===== config.mk =====
export PLATFORM = asap7
export DESIGN_NAME = ps2_key_decoder
export DESIGN_NICKNAME = d
export VERILOG_FILES = /design/src/rtl/ps2_pkg.sv /design/src/rtl/ps2_rx_frame.sv /design/src/rtl/ps2_key_decoder.sv
export SDC_FILE = /design/constraint.sdc
export NUM_CORES = 1
export LEC_CHECK = 0
export BUFFER_PORTS_ARGS = -buffer_cell BUFx2_ASAP7_75t_R
export CAP_MARGIN = 15
export CORE_UTILIZATION = 40
export CORNER = WC
export DETAILED_ROUTE_END_ITERATION = 7
export GPL_TIMING_DRIVEN = 0
export PLACE_DENSITY_LB_ADDON = 0.2
export SYNTH_ARGS = -nofsm -noshare
export SYNTH_HDL_FRONTEND = slang
export SYNTH_SLANG_ARGS = --single-unit

===== constraint.sdc =====
# times in ps, capacitances in fF
create_clock -name iVGA_CLK -period 470 [get_ports iVGA_CLK]
set_input_delay 47 -clock iVGA_CLK [delete_from_list [all_inputs] [get_ports iVGA_CLK]]
set_output_delay 47 -clock iVGA_CLK [all_outputs]
set_load 5 [all_outputs]

===== src/rtl/ps2_pkg.sv =====
// Shared Set-2 scan-code constants, receiver FSM encoding and frame check helper
// for the PS/2 keyboard path feeding the Pong paddles.
package ps2_pkg;

    localparam logic [7:0] PREFIX_BRK  = 8'hF0;
    localparam logic [7:0] PREFIX_EXT  = 8'hE0;

    localparam logic [7:0] DEF_CODE_W  = 8'h1D;
    localparam logic [7:0] DEF_CODE_S  = 8'h1B;
    localparam logic [7:0] DEF_CODE_O  = 8'h44;
    localparam logic [7:0] DEF_CODE_L  = 8'h4B;

    typedef enum logic [1:0] {
        IDLE   = 2'd0,
        DATA   = 2'd1,
        PARITY = 2'd2,
        STOP   = 2'd3
    } ps2_state_t;

    // Odd parity over data+parity, and the stop bit must be high.
    function automatic logic frame_ok(input logic [7:0] data,
                                      input logic       par,
                                      input logic       stop);
        return (^data ^ par) & stop;
    endfunction

endpackage


===== src/rtl/ps2_rx_frame.sv =====
// PS/2 frame receiver: input synchronizers, ps2_clk glitch filter, 11-bit frame
// FSM with mid-frame timeout. Emits byte/valid/err strobes on the stop-bit fall.
module ps2_rx_frame
    import ps2_pkg::*;
#(
    parameter int FILTER_LEN  = 4,
    parameter int TIMEOUT_CYC = 50000
) (
    input  logic       i_clk,
    input  logic       i_rst_n,
    input  logic       i_ps2_clk,
    input  logic       i_ps2_dat,
    output logic [7:0] o_byte,
    output logic       o_byte_valid,
    output logic       o_err
);

    localparam logic [3:0]  FLT_LAST = 4'(FILTER_LEN - 1);
    localparam logic [15:0] TO_LAST  = 16'(TIMEOUT_CYC - 1);

    logic       r_clk_s1;
    logic       r_clk_s2;
    logic       r_dat_s1;
    logic       r_dat_s2;
    logic       r_clk_f;
    logic [3:0] r_flt_cnt;

    ps2_state_t  r_state;
    logic [2:0]  r_bit_cnt;
    logic [7:0]  r_shift;
    logic        r_par;
    logic [15:0] r_idle_cnt;

    logic w_flip;
    logic w_fall;
    logic w_timeout;
    logic w_stop_fall;
    logic w_ok;

    // The filtered clock only moves after FILTER_LEN back-to-back disagreeing samples.
    assign w_flip    = (r_clk_s2 != r_clk_f) && (r_flt_cnt == FLT_LAST);
    assign w_fall    = w_flip && r_clk_f;
    assign w_timeout = (r_state != IDLE) && !w_fall && (r_idle_cnt == TO_LAST);

    always_ff @(posedge i_clk or negedge i_rst_n) begin
        if (!i_rst_n) begin
            r_clk_s1  <= 1'b1;
            r_clk_s2  <= 1'b1;
            r_dat_s1  <= 1'b1;
            r_dat_s2  <= 1'b1;
            r_clk_f   <= 1'b1;
            r_flt_cnt <= 4'd0;
        end else begin
            r_clk_s1 <= i_ps2_clk;
            r_clk_s2 <= r_clk_s1;
            r_dat_s1 <= i_ps2_dat;
            r_dat_s2 <= r_dat_s1;
            if (r_clk_s2 != r_clk_f) begin
                if (w_flip) begin
                    r_clk_f   <= r_clk_s2;
                    r_flt_cnt <= 4'd0;
                end else begin
                    r_flt_cnt <= r_flt_cnt + 4'd1;
                end
            end else begin
                r_flt_cnt <= 4'd0;
            end
        end
    end

    always_ff @(posedge i_clk or negedge i_rst_n) begin
        if (!i_rst_n) begin
            r_state    <= IDLE;
            r_bit_cnt  <= 3'd0;
            r_shift    <= 8'h00;
            r_par      <= 1'b0;
            r_idle_cnt <= 16'd0;
        end else begin
            case (r_state)
                IDLE: begin
                    r_idle_cnt <= 16'd0;
                    if (w_fall && !r_dat_s2) begin
                        r_state   <= DATA;
                        r_bit_cnt <= 3'd0;
                    end
                end
                default: begin
                    if (w_timeout) begin
                        r_state    <= IDLE;
                        r_idle_cnt <= 16'd0;
                    end else if (w_fall) begin
                        r_idle_cnt <= 16'd0;
                        case (r_state)
                            DATA: begin
                                // LSB arrives first, so shifting in at the top leaves bit 0 in place after 8 bits.
                                r_shift   <= {r_dat_s2, r_shift[7:1]};
                                r_bit_cnt <= r_bit_cnt + 3'd1;
                                if (r_bit_cnt == 3'd7) begin
                                    r_state <= PARITY;
                                end
                            end
                            PARITY: begin
                                r_par   <= r_dat_s2;
                                r_state <= STOP;
                            end
                            default: begin
                                r_state <= IDLE;
                            end
                        endcase
                    end else begin
                        r_idle_cnt <= r_idle_cnt + 16'd1;
                    end
                end
            endcase
        end
    end

    assign w_stop_fall  = (r_state == STOP) && w_fall;
    assign w_ok         = frame_ok(r_shift, r_par, r_dat_s2);
    assign o_byte       = r_shift;
    assign o_byte_valid = w_stop_fall && w_ok;
    assign o_err        = (w_stop_fall && !w_ok) || w_timeout;

endmodule


===== src/rtl/ps2_key_decoder.sv =====
// PS/2 Set-2 decoder producing held-key levels for the W/S and O/L paddles;
// tracks the F0 (break) and E0 (extended) prefixes across received bytes.
module ps2_key_decoder
    import ps2_pkg::*;
#(
    parameter int         FILTER_LEN  = 4,
    parameter int         TIMEOUT_CYC = 50000,
    parameter logic [7:0] CODE_W      = DEF_CODE_W,
    parameter logic [7:0] CODE_S      = DEF_CODE_S,
    parameter logic [7:0] CODE_O      = DEF_CODE_O,
    parameter logic [7:0] CODE_L      = DEF_CODE_L
) (
    input  logic       iVGA_CLK,
    input  logic       iRST_n,
    input  logic       ps2_clk,
    input  logic       ps2_dat,
    output logic       w_out,
    output logic       s_out,
    output logic       o_out,
    output logic       l_out,
    output logic [7:0] code,
    output logic       code_valid,
    output logic       frame_err
);

    logic [7:0] w_byte;
    logic       w_byte_valid;
    logic       w_err;

    logic       r_brk;
    logic       r_ext;
    logic       r_w;
    logic       r_s;
    logic       r_o;
    logic       r_l;
    logic [7:0] r_code;
    logic       r_code_valid;
    logic       r_frame_err;

    ps2_rx_frame #(
        .FILTER_LEN  (FILTER_LEN),
        .TIMEOUT_CYC (TIMEOUT_CYC)
    ) u_rx (
        .i_clk        (iVGA_CLK),
        .i_rst_n      (iRST_n),
        .i_ps2_clk    (ps2_clk),
        .i_ps2_dat    (ps2_dat),
        .o_byte       (w_byte),
        .o_byte_valid (w_byte_valid),
        .o_err        (w_err)
    );

    always_ff @(posedge iVGA_CLK or negedge iRST_n) begin
        if (!iRST_n) begin
            r_brk        <= 1'b0;
            r_ext        <= 1'b0;
            r_w          <= 1'b0;
            r_s          <= 1'b0;
            r_o          <= 1'b0;
            r_l          <= 1'b0;
            r_code       <= 8'h00;
            r_code_valid <= 1'b0;
            r_frame_err  <= 1'b0;
        end else begin
            r_code_valid <= w_byte_valid;
            r_frame_err  <= w_err;
            if (w_err) begin
                // A damaged frame may have been a prefix; never let it qualify the next key.
                r_brk <= 1'b0;
                r_ext <= 1'b0;
            end else if (w_byte_valid) begin
                r_code <= w_byte;
                if (w_byte == PREFIX_BRK) begin
                    r_brk <= 1'b1;
                end else if (w_byte == PREFIX_EXT) begin
                    r_ext <= 1'b1;
                end else begin
                    if (!r_ext) begin
                        if (w_byte == CODE_W) r_w <= ~r_brk;
                        if (w_byte == CODE_S) r_s <= ~r_brk;
                        if (w_byte == CODE_O) r_o <= ~r_brk;
                        if (w_byte == CODE_L) r_l <= ~r_brk;
                    end
                    r_brk <= 1'b0;
                    r_ext <= 1'b0;
                end
            end
        end
    end

    assign w_out      = r_w;
    assign s_out      = r_s;
    assign o_out      = r_o;
    assign l_out      = r_l;
    assign code       = r_code;
    assign code_valid = r_code_valid;
    assign frame_err  = r_frame_err;

endmodule


==> impl_metrics.toml, run 1 <==
[sta]
fin_crit_ps = 460.8
rsz0062_at_grt = "false"
finalClockSkew_ps = 13.26
worstMarginPinSlew_ps = 127.5
slew_viol_final = 0
fin_crit_sh_pct = 98.05
setup_violations = 0
fmax_mhz = 2170
relSlewSlack_pct = 60.15
hold_violations = 0

[setup_path]
r2r_start = "u_rx.o_byte[2]$_DFFE_PN0P_"
crit_required_ps = 563
cp.arrival_ps = 554
cp-startpoint = "u_rx.o_byte[2]$_DFFE_PN0P_"
path_common_cell = "XNOR2x2"
critPathMaxFanout = 7
startpoint_type = "flip-flop"
crit_slowest_cell = "DFFASRHQNx1"
criticalPathCategory = "reg -> reg"
end_kind = "flip-flop"
crit_chain = "XNOR2x2 -> XNOR2x1 -> XNOR2x2 -> XOR2x2 -> NOR3x1 -> OA211x2 -> BUFx3"
cp_slowest_stage_delay_ps = 126

[drt]
route.m3.wl_um = 378
drt-vias-per-instance = 5.894
wl_m4_um = 40
dr.first_iter.drc_count = 49
wirelength_um = 683
vias = 2735
drc = 0
wl_per_cell_um = 1.472
ant_nets = 0
firstDrtPassIters = 3
wl_m2_um = 253

[layout]
diodes = 0
final_area_um2 = 50.77
drive_gt1_share_pct = 34.10
final_net_count = 393
instances_no_fill = 464
area_growth_pct = 23.04

[placement]
gp_congestion = 0.5020
hpwl_um = 479.3
io_buffers = 17
place_inst = 424
place_area_um2 = 47.57

[power]
power_density_mw_per_mm2 = 5775
pwr-share-clk_pct = 16.7
combPwrFrac_pct = 52.5
p_sw_uw = 122.9
ir_drop_uv = 3013
p_sw_share_pct = 41.93
p_leak_uw = 0.5423
power.internal_uw = 169.7
sequentialPowerShare_pct = 30.8

[clock_tree]
clock_sinks = 55
ctsLongestPathBuffers = 2
clockRootBuffer = "BUFx2"
insertion_delay_ps = 93
cts.clk_slew.worst_paths_ps = 86
htree_levels = 2
numCtsBuffers = 5
cts_tree = "done"

[yosys]
netlist.area_leader.share_pct = 50.53
synth_cells = 277
synthTopCellsByArea = "DFFASRHQNx1 (51%), OA21x2 (5.9%), NAND2x1 (5.1%)"
avgSynthCellArea_um2 = 0.1490
synth_area_leader_cell = "DFFASRHQNx1"
ys_types = 25
syn-cell-area_um2 = 41.26
ys_seq_area_share_pct = 50.53
ys_warn_count = 1
ys_ff_latch = 55

[flow_run]
cap_violations = 0

[floorplan]
start_util_pct = 40.90
die_h_um = 12.16
num_io_pins = 18
die_area_um2 = 147.8
dieWidth_um = 12.16
row_count = 37
coreArea_um2 = 100.9

[global_routing]
grt_pass1_wl_um = 1171
overflow = 0
grt_usage_pct = 5.934
grt_max_degree = 20
grt_pass1_vias = 2601

[status]
outcome = "finished, final reports clean"

[hold_path]
hold_class = "in -> reg"
hold_start = "ps2_clk"
[worst paths after layout]
| check | to | slack [ps] | cells after the start |
|---|---|---|---|
| worst min register to register | u_rx.r_clk_s2$_DFF_PN1_ | 65 | 1 |
| worst min-delay path | u_rx.r_clk_s1$_DFF_PN1_ | 19 | 4 |
| min in group asynchronous | u_rx.r_clk_s1$_DFF_PN1_ | 26 | 5 |
| worst max-delay path | r_brk$_DFFE_PN0P_ | 9 | 7 |
| max in group asynchronous | u_rx.r_dat_s2$_DFF_PN1_ | 328 | 5 |
| worst max register to register | r_brk$_DFFE_PN0P_ | 9 | 7 |
[metal layers]
metal / share of wire (%) / track usage (%)
M3: 55 / 13.13
M4: 5.9 / 1.612
M5: 1.5 / 1.362
M6: 0 / 0
M2: 37 / 12.70
M7: 0 / 0
[sequential cells by signal, indices dropped and copies added, names as in the netlist, 2 cells and up]
| signal | count |
|---|---|
| u_rx.r_idle_cnt | 16 |
| u_rx.r_flt_cnt | 4 |
| u_rx.o_byte | 8 |
| u_rx.r_bit_cnt | 3 |
| u_rx.r_state | 2 |
| code | 8 |
[cells in the mapped netlist (all sizes together)]
master,count
OA211,5
AND4,2
XOR2,5
NOR2,7
AO21,3
INV,35
AOI21,8
AND3,20
TIEHI,1
XNOR2,9
OR5,7
OAI21,8
DFFASRHQN,55
OR2,5
BUF,17
NOR3,3
AND5,2
OR4,9
OR3,19
NAND2,24
AND2,9
OA21,24
[worst max-delay path: cells and delay by family, from the launching register on]
kind | cells | cell delay [ps]
AOI/OAI and AO/OA | 1 | 54
xor gates and xnor gates | 4 | 217
buffers and inverters | 1 | 28
DFF | 1 | 126
and+or+nand+nor | 1 | 35
[cell usage in the layout, fill, tap and decap left out, types with 7 or more instances in the layout]
| cell type | n |
|---|---|
| OR4x1 | 9 |
| BUFx2 | 58 |
| NAND2x1 | 24 |
| AOI21x1 | 8 |
| TIEHIx1 | 55 |
| DFFASRHQNx1 | 55 |
| OR5x1 | 7 |
| NOR2x1 | 7 |
| AND2x2 | 9 |
| OR3x1 | 19 |
| BUFx3 | 9 |
| XNOR2x2 | 8 |
| AND3x1 | 19 |
| OAI21x1 | 8 |
| INVx1 | 35 |
| OA21x2 | 24 |
[what timing repair did]
item,in CTS,in global routing
gates cloned,0,1
setup endpoints to repair,21,18
pin swaps,4,5
endpoints found under the hold margin,22,0
setup buffers,16,7
hold buffers,10,0
gates resized for setup,4,5
[stage by stage]
step	setup slack [ps]	util (%)	total power, µW	hold WS (ps)	TNS (ps)
5_1_grt	0.09714	50.33	306.7	12.20	0
2_1_floorplan	-11.46	-	206.8	4.158	-11.46
4_1_cts	2.693	49.86	289.7	14.33	0
3_5_place_dp	-30.53	47.16	224.1	53.93	-186.8
6_report	9.168	50.33	293.2	19.43	0
3_3_place_gp	-27.30	46.65	221.9	53.76	-183.6
[cells by family (layout without fill, tap and decap cells)]
group / Yosys count / in the layout / synth area share, %
AO/OA/AOI/OAI: 48 / 48 / 12.51
XOR/XNOR: 14 / 14 / 5.477
buffers and inverters: 52 / 111 / 7.138
flip-flops: 55 / 55 / 50.53
other: 1 / 55 / 0.1060
AND/OR/NAND/NOR: 107 / 107 / 24.24
[power by group through the flow]
stage / registers [µW] / logic (µW) / clock network (µW)
3_5_place_dp: 95.1 / 129 / 0
6_report: 90.3 / 154 / 49.0
2_1_floorplan: 93.7 / 113 / 0
3_3_place_gp: 94.9 / 127 / 0
5_1_grt: 91.2 / 162 / 53.6
4_1_cts: 90.2 / 149 / 50.8
[final cells by class]
class	count	area [µm²]
Tie cell	55	2.406
Clock inverter	3	0.2916
Timing Repair Buffer	53	4.301
Clock buffer	5	0.3645
Multi-Input combinational cell	169	17.44
Fill cell	546	50.11
Tap cell	74	2.158
Sequential cell	55	20.85
Buffer	15	1.429
Inverter	35	1.531
No activity file was read; power rests on OpenSTA's default activity.
==> run 2: changes to the inputs <==
--- a/config.mk
+++ b/config.mk
@@ -5,11 +5,11 @@
 export SDC_FILE = /design/constraint.sdc
 export NUM_CORES = 1
 export LEC_CHECK = 0
-export BUFFER_PORTS_ARGS = -buffer_cell BUFx2_ASAP7_75t_R
 export CAP_MARGIN = 15
 export CORE_UTILIZATION = 40
 export CORNER = WC
 export DETAILED_ROUTE_END_ITERATION = 7
+export DONT_BUFFER_PORTS = 1
 export GPL_TIMING_DRIVEN = 0
 export PLACE_DENSITY_LB_ADDON = 0.2
 export SYNTH_ARGS = -nofsm -noshare
==> run 2 against run 1 <==
Net effect:
- critical path depth did not move
- sequential power barely moved
- utilization fell by 1.6 points
- global-route usage fell by 0.12 points
- die area did not move
- fmax fell by 0.11%
- flip-flop and latch count did not move
- via count fell by 2.0%
- worst hold slack got worse by 13 ps
- clock skew fell by 2.0 ps
- power fell by 0.24%
- clock-buffer cell count did not move
==> impl_metrics.toml, run 2 (synthesized netlist as in run 1, its figures left out) <==
[status]
outcome = "finished, final reports clean"

[global_routing]
grt_pass1_wl_um = 1147
grt_pass1_vias = 2545
grt_usage_pct = 5.812
grt_max_degree = 56
overflow = 0

[sta]
fmax_mhz = 2168
worstMarginPinSlew_ps = 110.1
rsz0062_at_grt = "false"
finalClockSkew_ps = 11.27
setup_tns_ps = 0
fin_crit_sh_pct = 98.16
hold_violations = 0
setup_slack_ps = 8.664
fin_crit_ps = 461.3
relSlewSlack_pct = 65.59
setup_violations = 0
slew_viol_final = 0

[drt]
wl_per_cell_um = 1.520
vias = 2681
drc = 0
firstDrtPassIters = 4
ant_nets = 0
dr.first_iter.drc_count = 48
drt-vias-per-instance = 6.066
wirelength_um = 672

[setup_path]
crit_slowest_cell = "DFFASRHQNx1"
cp_slowest_stage_delay_ps = 127
reg2reg_depth = 7
crit_required_ps = 537
critPathMaxFanout = 7
startpoint_type = "flip-flop"
criticalPathCategory = "reg -> reg"
path_common_cell = "XNOR2x2"
end_kind = "flip-flop"
crit_chain = "XNOR2x2 -> XNOR2x1 -> XNOR2x2 -> XOR2x2 -> BUFx6f -> OR3x1 -> OA21x2"
cp.arrival_ps = 529

[clock_tree]
htree_levels = 2
clock_sinks = 55
insertion_delay_ps = 91
numCtsBuffers = 5
clockRootBuffer = "BUFx2"
ctsLongestPathBuffers = 2
cts_tree = "done"
cts.clk_slew.worst_paths_ps = 80

[layout]
fin_util_pct = 48.69
fill_cells = 522
instances_no_fill = 442
final_net_count = 371
top_register = "u_rx.r_idle_cnt"
diodes = 0
drive_gt1_share_pct = 30.16
largest_register_ff_count = 16
most-common-layout-cells = "DFFASRHQNx1 (55), TIEHIx1 (55), BUFx2 (38)"
area_growth_pct = 19.05

[placement]
hpwl_um = 445.1
gp_congestion = 0.5033
io_buffers = 0
place_ws_ps = -30.62
place_inst = 405

[power]
power_density_mw_per_mm2 = 5955
p_leak_uw = 0.4915
ir_drop_uv = 3329
power.total_uw = 292.5

[floorplan]
die_area_um2 = 147.8
num_io_pins = 18
coreArea_um2 = 100.9
dieWidth_um = 12.16
row_count = 37
start_util_pct = 40.90
die_h_um = 12.16

[flow_run]
cap_violations = 0

[hold_path]
hold_class = "in -> async"
## run 2: cell count changes in the layout (fill, tap and decap cells not counted), sizes merged
cell,delta
INV,-1
BUF,-22
CKINVDC,+1
## run 2: layout make-up
type,count,area (µm²),share of cell area (%)
clock buffers,5,0.3645,0.7421
inverters,35,1.531,3.117
well taps,74,2.158,4.393
clock inverters,3,0.4811,0.9795
plain buffers,15,1.356,2.760
tie cells,55,2.406,4.898
flip-flops and latches,55,20.85,42.45
repair buffers,31,2.537,5.165
multi-input cells,169,17.44,35.50
## run 2: what timing repair did
item | CTS | global route
hold endpoints to repair | 57 | 0
setup endpoints to repair | 22 | 18
gates cloned | 1 | 0
pin swaps | 5 | 4
hold buffers | 11 | 0
setup buffers | 16 | 3
## run 2: power by group
part / internal [µW] / total [µW] / leakage [µW] / switching (µW)
combinational: 75.3 / 154 / 0.377 / 77.9
sequential: 82.8 / 90.5 / 0.105 / 7.53
clock: 12.0 / 48.5 / 0.00908 / 36.5
## run 2: metal layers
metal,vias to the layer above,GRT usage (%),wire [µm]
M1,1044,-,-
M2,1531,12.03,251
M3,93,13.32,370
M4,13,1.451,36
M5,0,1.278,14
M6,0,0,0
M7,-,0,0
## run 2: per-stage QoR
stage                     cell area, µm²  hold WS, ps
after detailed placement           45.82        12.10
after global routing               49.12        3.354
after CTS                          49.09        7.620
after global placement             45.82        11.09
final                              49.12        6.612
after floorplan                    43.67        4.158
## run 2: worst max-delay path: cells and delay by family (launching register included)
kind,cells,cell delay [ps]
simple gates,1,25
flops,1,127
xor+xnor,4,218
buf+inv,1,38
compound gates,1,31
## run 2: worst paths after layout
path | from | to | slack (ps)
setup / recovery | u_rx.o_byte[2]$_DFFE_PN0P_ | code[4]$_DFFE_PN0P_ | 9
hold / removal | iRST_n | u_rx.r_idle_cnt[12]$_DFF_PN0_ | 7
setup reg to reg | u_rx.o_byte[2]$_DFFE_PN0P_ | code[4]$_DFFE_PN0P_ | 9
hold reg to reg | u_rx.r_clk_s1$_DFF_PN1_ | u_rx.r_clk_s2$_DFF_PN1_ | 65
max in group asynchronous | iRST_n | u_rx.r_dat_s1$_DFF_PN1_ | 385
min in group iVGA_CLK | ps2_dat | u_rx.r_dat_s1$_DFF_PN1_ | 18
==> run 3: changes to the inputs <==
--- a/config.mk
+++ b/config.mk
@@ -6,12 +6,16 @@
 export NUM_CORES = 1
 export LEC_CHECK = 0
 export CAP_MARGIN = 15
+export CORE_MARGIN = 2
 export CORE_UTILIZATION = 40
 export CORNER = WC
 export DETAILED_ROUTE_END_ITERATION = 7
 export DONT_BUFFER_PORTS = 1
+export GPL_ROUTABILITY_DRIVEN = 0
 export GPL_TIMING_DRIVEN = 0
 export PLACE_DENSITY_LB_ADDON = 0.2
 export SYNTH_ARGS = -nofsm -noshare
 export SYNTH_HDL_FRONTEND = slang
+export SYNTH_HIERARCHICAL = 1
+export SYNTH_MINIMUM_KEEP_SIZE = 0
 export SYNTH_SLANG_ARGS = --single-unit
==> run 3 against run 2 <==
Net effect:
- the run now ends with negative setup slack unresolved
- via count is 1.9% lower
- worst hold slack better by 18 ps
- power is 48% lower
- non-clock buffer count is 4 lower
- utilization is 1.6 points higher
- area after synthesis is 3.0% lower
- routed wire length is 1.0% higher
- register-to-register slack worse by 160 ps
- final area is 1.0% lower
- combinational power is 78% lower
- clock power is 4.7% lower
- die area is 33% higher
- critical endpoint is now w_out$_DFFE_PN0P_
- largest cell class unchanged
- highest routed layer unchanged
==> impl_metrics.toml, run 3 <==
[power]
ir_drop_uv = 1221
p_leak_uw = 0.5098
power_density_mw_per_mm2 = 3136

[floorplan]
die_h_um = 14.00
dieWidth_um = 14.00
coreArea_um2 = 96.58
row_count = 36
die_area_um2 = 196.1
start_util_pct = 41.44
num_io_pins = 18

[drt]
wirelength_um = 679
dr.first_iter.drc_count = 53
drc = 0
wl_per_cell_um = 1.529
ant_nets = 0
firstDrtPassIters = 2
drt-vias-per-instance = 5.926
vias = 2631

[clock_tree]
cts_tree = "done"
clockRootBuffer = "BUFx2"
htree_levels = 2
ctsLongestPathBuffers = 2
insertion_delay_ps = 90
cts.clk_slew.worst_paths_ps = 81
numCtsBuffers = 5
clock_sinks = 55

[setup_path]
cp-startpoint = "u_rx/o_byte[6]$_DFFE_PN0P_"
r2r-end = "w_out$_DFFE_PN0P_"
path_buf_inv = 0
reg2reg_depth = 9
crit_required_ps = 562
path_common_cell = "XNOR2x2"
critPathCapture = "w_out$_DFFE_PN0P_"
startpoint_type = "flip-flop"
criticalPathCategory = "reg -> reg"
path_depth = 9
cp.arrival_ps = 717
r2r_start = "u_rx/o_byte[6]$_DFFE_PN0P_"
crit_slowest_cell = "DFFASRHQNx1"
r2r_slack_ps = -155
critPathMaxFanout = 5
crit_chain = "XNOR2x2 -> XNOR2x2 -> XNOR2x2 -> XNOR2x2 -> OR2x2 -> AO32x1 -> OR5x1 -> OR5x1 -> OA21x2"
cp_slowest_stage_delay_ps = 115
path_delay_family = "simple AND/OR/NAND/NOR gates"
end_kind = "flip-flop"

[layout]
fill_cells = 529
fin_util_pct = 50.33
drive_gt1_share_pct = 27.15
largest_register_ff_count = 16
final_net_count = 375
most-common-layout-cells = "DFFASRHQNx1 (55), TIEHIx1 (55), INVx1 (46)"
area_growth_pct = 21.46
diodes = 0
top_register = "u_rx/r_idle_cnt"

[yosys]
ys_seq_area_share_pct = 52.09
ys_warn_count = 33
synth_cells = 276
avgSynthCellArea_um2 = 0.1450
synthArstFlopShare_pct = 100.0
ys_top_cells_by_count = "DFFASRHQNx1 (55), INVx1 (46), NAND2x1 (28), AND3x1 (20), OA21x2 (19)"
synthFlopType = "DFFASRHQNx1"
yosysMostFrequentCell = "DFFASRHQNx1"
syn-cell-area_um2 = 40.02
ys_types = 26
ys_ff_latch = 55
synth_area_leader_cell = "DFFASRHQNx1"
netlist.area_leader.share_pct = 52.09
synthTopCellsByArea = "DFFASRHQNx1 (52%), NAND2x1 (6.1%), INVx1 (5.0%)"

[placement]
hpwl_um = 444.8
io_buffers = 0

[sta]
hold_violations = 0
finalClockSkew_ps = 13.40
fin_crit_ps = 625.4
relSlewSlack_pct = 69.06
fin_crit_sh_pct = 133.1
setup_violations = 17
worstMarginPinSlew_ps = 99.01
fmax_mhz = 1599
holdWs_ps = 24.17
rsz0062_at_grt = "true"
setup_slack_ps = -155.4
setup_tns_ps = -1737
slew_viol_final = 0

[status]
outcome = "finished with violations"
violations = "negative setup slack"

[global_routing]
grt_pass1_wl_um = 1102
grt_max_degree = 52
grt_pass1_vias = 2309
grt_usage_pct = 4.249
overflow = 0

[flow_run]
cap_violations = 0

[hold_path]
hold_class = "in -> reg"
[run 3: changes by cell type in the layout (fill, tap and decap cells not counted), moves of 5 or more]
cell	before	now
AND4x1	2	8
OAI21x1	8	2
OR3x1	19	11
AND2x2	9	4
INVx1	35	46
OA21x2	24	19
AO21x1	3	12
[run 3: per-layer routing]
metal | global-route usage [%] | routed length (µm) | vias to the layer above
M1 | - | - | 1040
M5 | 0.9267 | 15 | 0
M6 | 0 | 0 | 0
M2 | 10.42 | 306 | 1501
M4 | 1.288 | 34 | 13
M7 | 0 | 0 | -
M3 | 8.123 | 322 | 77
[run 3: area by class of cell]
type / instances / area, µm² / area share (%)
Buffer: 5 / 0.4957 / 1.020
Clock buffer: 6 / 0.4374 / 0.8998
Clock inverter: 2 / 0.1458 / 0.2999
Inverter: 47 / 2.070 / 4.259
Multi-Input combinational cell: 165 / 17.03 / 35.03
Sequential cell: 55 / 20.85 / 42.89
Tap cell: 72 / 2.100 / 4.319
Tie cell: 55 / 2.406 / 4.949
Timing Repair Buffer: 37 / 3.076 / 6.329
[run 3: per-stage QoR]
step	setup slack, ps	area [µm²]	instances	total power (µW)
global route	-166.3	48.61	444	159.7
detailed placement	-169.6	44.59	401	100.7
floorplan	-149.0	42.49	329	98.34
finish	-155.4	48.61	444	152.4
CTS	-153.2	48.11	441	152.5
global placement	-169.0	44.59	401	100.6
[run 3: worst min path at each step]
stage | from | cells after the start | slack [ps] | end
floorplan | iRST_n | 0 | 4 | u_rx/r_clk_f$_DFFE_PN1P_
global placement | iRST_n | 0 | 13 | u_rx/r_clk_f$_DFFE_PN1P_
detailed placement | iRST_n | 0 | 17 | u_rx/r_clk_f$_DFFE_PN1P_
CTS | iRST_n | 4 | 1 | u_rx/r_clk_s2$_DFF_PN1_
global route | ps2_clk | 4 | 16 | u_rx/r_clk_s1$_DFF_PN1_
finish | ps2_dat | 4 | 24 | u_rx/r_dat_s1$_DFF_PN1_
[run 3: timing repair]
action | 4_1_cts | 5_1_grt
hold buffers | 14 | 1
endpoints found under the hold margin | 57 | 3
cloned | 1 | 0
pin swaps | 14 | 6
setup endpoints to repair | 33 | 34
setup buffers | 18 | 3
[run 3: logic make-up (layout without fill, tap and decap cells)]
logic type	Yosys count	count (layout)	share of synthesized area (%)
flip-flops	55	55	52.09
AND/OR/NAND/NOR	111	111	25.68
AO/OA/AOI/OAI	42	42	10.75
XOR/XNOR	12	12	4.809
buffers and inverters	54	97	6.448
other	2	55	0.2186
[run 3: power by group]
group          switching [µW]  internal, µW  total, µW
clock                    34.3          11.8       46.2
sequential               4.03          68.9       73.1
combinational            16.7          16.1       33.2
total                    55.1          96.9        152
[run 3: worst min-delay path: cells and delay by family]
| kind | cells | cell delay [ps] |
|---|---|---|
| buffers and inverters | 4 | 101 |
